$ cat config.mk
export PLATFORM = asap7
export DESIGN_NAME = sound_player
export DESIGN_NICKNAME = d
export VERILOG_FILES = /design/src/rtl/sound_pkg.sv /design/src/rtl/sound_player_tone_gen.sv /design/src/rtl/sound_player.sv
export SDC_FILE = /design/constraint.sdc
export NUM_CORES = 1
export LEC_CHECK = 0
export ABC_AREA = 1
export BUFFER_PORTS_ARGS = -buffer_cell BUFx2_ASAP7_75t_R
export CAP_MARGIN = 20
export CORE_MARGIN = 2.5
export CORE_UTILIZATION = 48
export CORNER = BC
export DETAILED_ROUTE_END_ITERATION = 8
export PLACE_DENSITY = 0.78
export SYNTH_ARGS = -nofsm -noshare
export SYNTH_HDL_FRONTEND = slang
export SYNTH_SLANG_ARGS = --single-unit
$ cat constraint.sdc
# times in ps, capacitances in fF
create_clock -name clk -period 225 [get_ports clk]
set_input_delay 45 -clock clk [delete_from_list [all_inputs] [get_ports clk]]
set_output_delay 45 -clock clk [all_outputs]
set_load 0.5 [all_outputs]
$ cat src/rtl/sound_pkg.sv
// Shared sound definitions: effect codes, note record and the effect table.
// Half-periods are in 25 MHz clock cycles; durations are in ms ticks.
package sound_pkg;

  typedef enum logic [1:0] {
    UI_PRESS    = 2'd0,
    NEXTLEVEL   = 2'd1,
    CRASH       = 2'd2,
    CELEBRATION = 2'd3
  } sound_e;

  // Duration is 9 bits so the 300 ms crash tail fits; 0 marks end of effect.
  typedef struct packed {
    logic [16:0] half_period;
    logic [8:0]  duration;
  } note_t;

  localparam logic [16:0] NOTE_REST = 17'd0;
  localparam logic [16:0] NOTE_C3   = 17'd95558;
  localparam logic [16:0] NOTE_G3   = 17'd63776;
  localparam logic [16:0] NOTE_C5   = 17'd23889;
  localparam logic [16:0] NOTE_E5   = 17'd18961;
  localparam logic [16:0] NOTE_G5   = 17'd15944;
  localparam logic [16:0] NOTE_C6   = 17'd11945;

  // Indexed by {effect, slot}.
  localparam note_t EFFECT_TABLE [16] = '{
    '{NOTE_C6,   9'd50},  '{NOTE_REST, 9'd0},   '{NOTE_REST, 9'd0},   '{NOTE_REST, 9'd0},
    '{NOTE_C5,   9'd100}, '{NOTE_E5,   9'd100}, '{NOTE_G5,   9'd100}, '{NOTE_REST, 9'd0},
    '{NOTE_G3,   9'd150}, '{NOTE_REST, 9'd50},  '{NOTE_C3,   9'd300}, '{NOTE_REST, 9'd0},
    '{NOTE_C5,   9'd120}, '{NOTE_E5,   9'd120}, '{NOTE_G5,   9'd120}, '{NOTE_C6,   9'd120}
  };

endpackage

$ cat src/rtl/sound_player_tone_gen.sv
// Square-wave generator: toggles every half_period cycles while enabled.
// A latched half-period of 0 is a rest and never toggles.
module tone_gen (
  input  logic        clk,
  input  logic        reset,
  input  logic        load,
  input  logic        en,
  input  logic [16:0] half_period,
  output logic        tone
);

  logic [16:0] hp_q;
  logic [16:0] cnt;

  always_ff @(posedge clk or posedge reset) begin
    if (reset) begin
      hp_q <= '0;
      cnt  <= '0;
      tone <= 1'b0;
    end else if (load) begin
      hp_q <= half_period;
      cnt  <= half_period;
      tone <= 1'b0;
    end else if (en && hp_q != '0) begin
      if (cnt == 17'd1) begin
        cnt  <= hp_q;
        tone <= ~tone;
      end else begin
        cnt <= cnt - 17'd1;
      end
    end
  end

endmodule

$ cat src/rtl/sound_player.sv
// Effect sequencer: walks the note slots of the selected effect, timing each
// note in ms ticks and driving the speaker from the tone generator.
module sound_player
  import sound_pkg::*;
#(
  parameter int TICK_DIV   = 25000,
  parameter int TONE_SHIFT = 0
) (
  input  logic       clk,
  input  logic       reset,
  input  logic       playsound,
  input  logic [1:0] soundselector,
  input  logic       mute,
  output logic       speaker,
  output logic       busy,
  output logic       done,
  output logic [1:0] note_index
);

  localparam int PW = (TICK_DIV > 1) ? $clog2(TICK_DIV) : 1;
  localparam logic [PW-1:0] PRESC_MAX = PW'(TICK_DIV - 1);

  typedef enum logic [1:0] {IDLE, LOAD, PLAY} state_e;

  state_e        state;
  sound_e        sel;
  logic [1:0]    idx;
  logic [PW-1:0] presc;
  logic [8:0]    dur;
  note_t         note;
  logic [16:0]   hp_shift;
  logic [16:0]   hp_eff;
  logic          tone;

  assign note     = EFFECT_TABLE[{sel, idx}];
  assign hp_shift = note.half_period >> TONE_SHIFT;

  // A real note shifted down to 0 must still sound, so clamp it to 1.
  always_comb begin
    hp_eff = hp_shift;
    if (note.half_period != '0 && hp_shift == '0) hp_eff = 17'd1;
  end

  tone_gen u_tone (
    .clk         (clk),
    .reset       (reset),
    .load        (state == LOAD),
    .en          (state == PLAY),
    .half_period (hp_eff),
    .tone        (tone)
  );

  always_ff @(posedge clk or posedge reset) begin
    if (reset) begin
      state <= IDLE;
      sel   <= UI_PRESS;
      idx   <= 2'd0;
      presc <= '0;
      dur   <= '0;
      done  <= 1'b0;
    end else begin
      done <= 1'b0;
      // A new request wins over everything, including natural completion.
      if (playsound) begin
        state <= LOAD;
        sel   <= sound_e'(soundselector);
        idx   <= 2'd0;
      end else begin
        case (state)
          LOAD: begin
            if (note.duration == '0) begin
              state <= IDLE;
              done  <= 1'b1;
            end else begin
              dur   <= note.duration;
              presc <= '0;
              state <= PLAY;
            end
          end
          PLAY: begin
            if (presc == PRESC_MAX) begin
              presc <= '0;
              dur   <= dur - 9'd1;
              if (dur == 9'd1) begin
                if (idx == 2'd3) begin
                  state <= IDLE;
                  done  <= 1'b1;
                end else begin
                  idx   <= idx + 2'd1;
                  state <= LOAD;
                end
              end
            end else begin
              presc <= presc + PW'(1);
            end
          end
          default: ;
        endcase
      end
    end
  end

  assign busy       = (state != IDLE);
  assign note_index = idx;
  assign speaker    = tone & ~mute & (state == PLAY);

endmodule

After elaboration in Yosys (flattened, before gate mapping)

Memory sizes are Yosys's and may differ from the RTL's.
Cells that the tools add are included.

Add/sub/neg operators: 4
Multiply operators: 0
Div/mod/pow operators: 0
Order comparisons: 1
Equal/unequal tests: 11
Shifts and indexed selects: 0
Mux-type cells: 32
Bitwise logic cells: 6
Reductions and logical operators: 19

Operators by type and width:

| kind                  | count |
|---|---|
| $mux 17               | 4 |
| $mux 26               | 2 |
| $reduce_bool 17->1    | 2 |
| $mux 15               | 2 |
| $pmux 15 s2           | 1 |
| $mux 2                | 9 |
| $mux 9                | 2 |
| $pmux 9 s2            | 1 |
| $eq 17x1->1 const B   | 1 |
| $logic_not 17->1      | 1 |
| $sub 17x1->17 const B | 1 |
| $add 15x1->15 const B | 1 |
| $eq 15x15->1 const B  | 1 |
| $reduce_bool 2->1     | 7 |
| $eq 9x1->1 const B    | 1 |
| $logic_not 9->1       | 1 |
| $mux 1                | 9 |
| $sub 9x1->9 const B   | 1 |
| $reduce_and 4->1      | 2 |
| $ne 2x2->1 const B    | 3 |
| $ne 3x3->1 const B    | 2 |
| $reduce_and 3->1      | 2 |
| $ge 5x5->1 const B    | 1 |
| $not 4->5             | 1 |
| other kinds (10)      | 15 |

Flip-flop bits (word level): 66
Bits in latches: 0
RAM bits: 0
Memory bits (read-only): 416
Bits of input ports: 6
Output and inout port bits: 5
Logic and storage cells: 83
Memories: 1

Memory list:

| name             | words | width | read ports | clocked after memory_dff | write ports | line               | RTL |
|---|---|---|---|---|---|---|---|
| (name not given) | 16    | 26    | 1          | 0                        | 0           | sound_player.sv:35 | `assign note = EFFECT_TABLE[{sel, idx}];` |

Logic depth before layout (Yosys ltp)

Word-level depth: 8
Depth in mapped cells: 12
Depth with buffers taken out: 10

Hierarchy

From an unflattened synthesis, not the netlist that was laid out.

Cell total of the unflattened synthesis: 613
Area, all modules: 79.767 um2

By module, submodules not included:

| module       | instances | cells each | area each (um2) | seq. area each (um2) |
|---|---|---|---|---|
| sound_player | 1         | 324        | 41.947          | 11.751 |
| tone_gen     | 1         | 289        | 37.821          | 13.268 |

Worst setup path before layout

No wires, ideal clock.

Kind: register to register
Start point: reg sel[0]
End point: reg dur[3]
Library setup time: 14.9 ps
Arrival time: 196.5 ps
Data required time: 210.1 ps
Path slack: 13.5 ps
Stages on the path, launching flop included: 13
Buffers on the path: 2
Clock period less this slack: 211.5 ps
Cells stage by stage: DFFASRHQNx1 -> BUFx6f -> AND2x4 -> INVx5 -> NOR2x2 -> NOR2x2 -> NAND2x2 -> NOR2x2 -> AOI21x1 -> BUFx6f -> NAND2x2 -> NOR2x1 -> NOR2x1

Cells in the longest elaborated chain, start to end: 7
Elaborated cells on any way between the ends: 9
Classes of those cells: eq/ne: 1; mux: 4; bitwise: 1; reduce/logical: 2; memory: 1

Ends and longest elaborated chain:

| item                                          | line               | RTL |
|---|---|---|
| start: declaration                            | sound_player.sv:26 | `sound_e sel;` |
| start signal: assignment                      | sound_player.sv:66 | `sel <= sound_e'(soundselector);` |
| $not 4->5 (implied by the code) *             | sound_player.sv:35 |  |
| $mem_v2 16x26 *                               | n/a                |  |
| $mux 26 (implied by the code) * (2 in series) | sound_player.sv:35 |  |
| $logic_not 9->1                               | sound_player.sv:71 | `if (note.duration == '0) begin` |
| $ne 2x2->1 (no source line)                   | n/a                |  |
| $reduce_and 4->1 (no source line)             | n/a                |  |
| end signal: assignment                        | sound_player.sv:75 | `dur <= note.duration;` |
| end signal: assignment                        | sound_player.sv:83 | `dur <= dur - 9'd1;` |
| end: declaration                              | sound_player.sv:29 | `logic [8:0] dur;` |

Mark *: on every way between the ends. The rest lies on a longest branch, timed or not. The select of a mux whose other input is x is not followed.
A chain may end at the register's enable or synchronous reset.

Worst setup path in the final report

Start point: reg sel[1]
End point: reg presc[14]

Cells in the longest elaborated chain, start to end: 7

Ends and longest elaborated chain:

| item                                        | line               | RTL |
|---|---|---|
| $not 4->5 (implied by the code)             | sound_player.sv:35 |  |
| $mem_v2 16x26                               | n/a                |  |
| $mux 26 (implied by the code) (2 in series) | sound_player.sv:35 |  |
| $logic_not 9->1                             | sound_player.sv:71 |  |
| $ne 2x2->1 (no source line)                 | n/a                |  |
| $reduce_and 3->1 (no source line)           | n/a                |  |
| end signal: assignment                      | sound_player.sv:94 | `presc <= presc + PW'(1);` |
| end: declaration                            | sound_player.sv:28 | `logic [PW-1:0] presc;` |

No other way between the ends. The select of a mux whose other input is x is not followed.

==> impl_metrics.py <==
metrics = {
    "worst_setup_path": {
        "max_stage_delay_ps": 46,
        "cpMostUsedCell": "OAI21x1",
        "required_ps": 267,
        "path_delay_family": "buffers and inverters",
        "crit_type": "flop to flop",
        "timing.critical_path.buf_inv": 4,
        "cp_slowest_cell": "DFFASRHQNx1",
        "r2r_cells": 9,
        "crit_fanout": 8,
        "endpoint_kind": "flop",
        "worstPathCellList": "BUFx3, INVx4, AND3x4, INVx1, NAND3x1, OAI21x1, BUFx4f, NAND2x1, OAI21x1",
        "critPathLaunchType": "flop",
        "crit_cells": 9,
        "arrival_ps": 260,
    },
    "placed_design": {
        "gp_congestion": 0.550,
        "dpl.hpwl_um": 986,
        "dp_cells": 700,
        "io_buffers": 10,
    },
    "timing": {
        "tightest_slew_ps": 89.8,
        "tns_ps": 0,
        "grt_setup_unrepaired": "false",
        "period_minus_slack_ps": 219,
        "fmax_ghz": 4.57,
        "slew_violations": 0,
        "skew_ps": 2.75,
        "slew_headroom_pct": 71.9,
        "finalSetupViolCount": 0,
        "hold_ws_ps": 3.02,
        "min_period_over_period_pct": 97.2,
        "final-hold-violation-count": 0,
    },
    "floorplanning": {
        "die_w_um": 17.0,
        "fp.dieH_um": 17.0,
        "start_util_pct": 50.0,
        "core_area_um2": 139,
        "rows": 43,
        "dieArea_um2": 290,
        "ios": 11,
    },
    "drt": {
        "drt-total-wl_um": 1300,
        "viasPerCell": 6.74,
        "m3WireLength_um": 716,
        "remaining_drc_errors": 0,
        "via_count": 4877,
        "routedWlPerCell_um": 1.79,
        "wl_m2_um": 440,
        "dr.pass1.iters": 4,
        "dr.max_layer_used": "M5",
        "drtIter0Drc": 82,
        "wl_m4_um": 112,
        "ant_nets": 0,
    },
    "clock_network": {
        "cts_hold_buf": 0,
        "ctsHtreeMaxLevel": 3,
        "clockBufferDepth": 2,
        "cts_sinks": 64,
        "path_clk_slew_ps": 16,
        "clk_latency_ps": 47,
        "clockRootBuffer": "BUFx4",
        "tritoncts": "done",
        "cts_buffers": 9,
    },
    "cells_and_area": {
        "antenna_cells": 0,
        "seq_area_um2": 24.3,
        "final_core_utilization_pct": 56.8,
        "nNetsFinal": 640,
        "fillers": 713,
        "multi_input_area_um2": 39.6,
        "fin_cells": 724,
        "area_growth_syn_to_layout_pct": 13.5,
        "drive_gt1_share_pct": 22.9,
    },
    "synthesis": {
        "ys_types": 39,
        "yosys_register_bits": 64,
        "synth_common_cells": "NOR2x1 (76), INVx1 (65), DFFASRHQNx1 (64), NAND2x1 (52), OAI21x1 (48)",
        "synthesis.area_um2": 69.6,
        "yosysSeqAreaShare_pct": 34.8,
        "synth_top_area_cell": "DFFASRHQNx1",
        "ys.warnings.count": 1,
        "synth.most_common_cell": "NOR2x1",
        "yosys.area.top_type_share_pct": 34.8,
        "synthFlopType": "DFFASRHQNx1",
        "yosys-top-cells-area": "DFFASRHQNx1 (35%), NOR2x1 (9.5%), OAI21x1 (8.0%), NAND2x1 (6.5%), AOI21x1 (6.4%)",
        "synth-async-reset-ratio_pct": 100,
        "synth_cells": 534,
        "synth_area_per_cell_um2": 0.130,
    },
    "global_route": {
        "grt_usage_pct": 5.81,
        "grt_start_max_net_pins": 54,
        "grt_pass1_wl_um": 2200,
        "grt-ovfl-total": 0,
        "grt_pass1_vias": 4677,
    },
    "pwr": {
        "ir_drop_uv": 5590,
        "power.leakage_nw": 41.1,
        "pwr_density_cell_nw_per_um2": 27300,
    },
    "flow_run": {
        "maxCapViolCount": 0,
    },
    "hold_path": {
        "hold_path.class": "primary input to asynchronous set/reset pin",
    },
    "status": {
        "status": "finished clean",
    },
}
[final timing paths]
check                      slack (ps)             start         endpoint
min in group clk                    9  soundselector[1]           sel[1]
min                                 3             reset    u_tone.cnt[1]
max                                 6            sel[1]        presc[14]
max reg2reg                         6            sel[1]        presc[14]
max in group asynchronous         160             reset  u_tone.hp_q[13]
min reg2reg                        41    u_tone.hp_q[8]   u_tone.hp_q[8]
[metal layers]
metal / vias up / global-route usage, %
M1: 1869 / -
M2: 2748 / 12.0
M3: 231 / 12.7
M4: 29 / 1.49
M5: 0 / 1.82
M6: 0 / 0
M7: - / 0
[cell families after synthesis]
| family | synth area share (%) |
|---|---|
| buffers and inverters | 8.17 |
| and+or+nand+nor | 29.0 |
| AOI/OAI and AO/OA | 24.0 |
| other | 0.0628 |
| xor gates and xnor gates | 3.92 |
| DFF | 34.8 |
[layout make-up]
cell class	count	share of cell area, %
clock buffers	14	2.42
tie cells	64	3.54
flip-flops and latches	64	30.7
well taps	86	3.17
inverters	71	4.21
multi-input cells	374	50.1
clock inverters	1	0.0922
repair buffers	50	5.75
[registers in the layout (all words and copies together) (netlist names)]
signal	count
sel	2
u_tone.cnt	17
u_tone.hp_q	15
u_tone.tone	1
state	2
dur	9
presc	15
note_index	2
done	1
[worst reg2reg max path, delay by kind of cell, from the launching register on]
kind / cells / stage delay [ps]
simple gates: 3 / 58
flops: 1 / 46
buf+inv: 4 / 79
compound gates: 2 / 30
[power breakdown]
part / leakage (nW) / internal, mW / total (mW) / switching (mW)
clock network: 1.65 / 0.216 / 0.371 / 0.155
registers: 7.18 / 0.578 / 0.728 / 0.150
logic: 32.3 / 0.452 / 1.06 / 0.608
total: 41.1 / 1.25 / 2.16 / 0.914
[layout by cell type (no fill, tap or decap), drive strengths merged]
master,synthesis,layout
AND2,23,23
AND3,16,16
AND4,9,9
AO21,32,32
AO32,1,1
AOI21,38,38
AOI211,2,2
AOI22,1,1
BUF,24,64
DFFASRHQN,64,64
INV,71,72
NAND2,54,54
NAND3,9,9
NOR2,80,80
NOR3,9,9
OA21,19,19
OA211,1,1
OAI21,48,48
OAI22,8,8
OR2,1,1
OR3,3,3
OR4,3,3
TIEHI,1,64
XNOR2,3,3
XOR2,14,14
[per-stage QoR]
step	power, mW	setup WS, ps	area, um2
after detailed placement	1.79	0.797	76.2
after CTS	2.16	0.980	78.4
final	2.16	6.27	79.1
after global placement	1.76	4.97	76.2
after floorplan	1.67	13.5	72.4
after global routing	2.24	1.87	79.1
[what timing repair did]
item                       CTS  global route
setup buffers                4             6
resized for setup            0             1
setup endpoints to repair    2            19
Power figures use the tool's default switching activity.
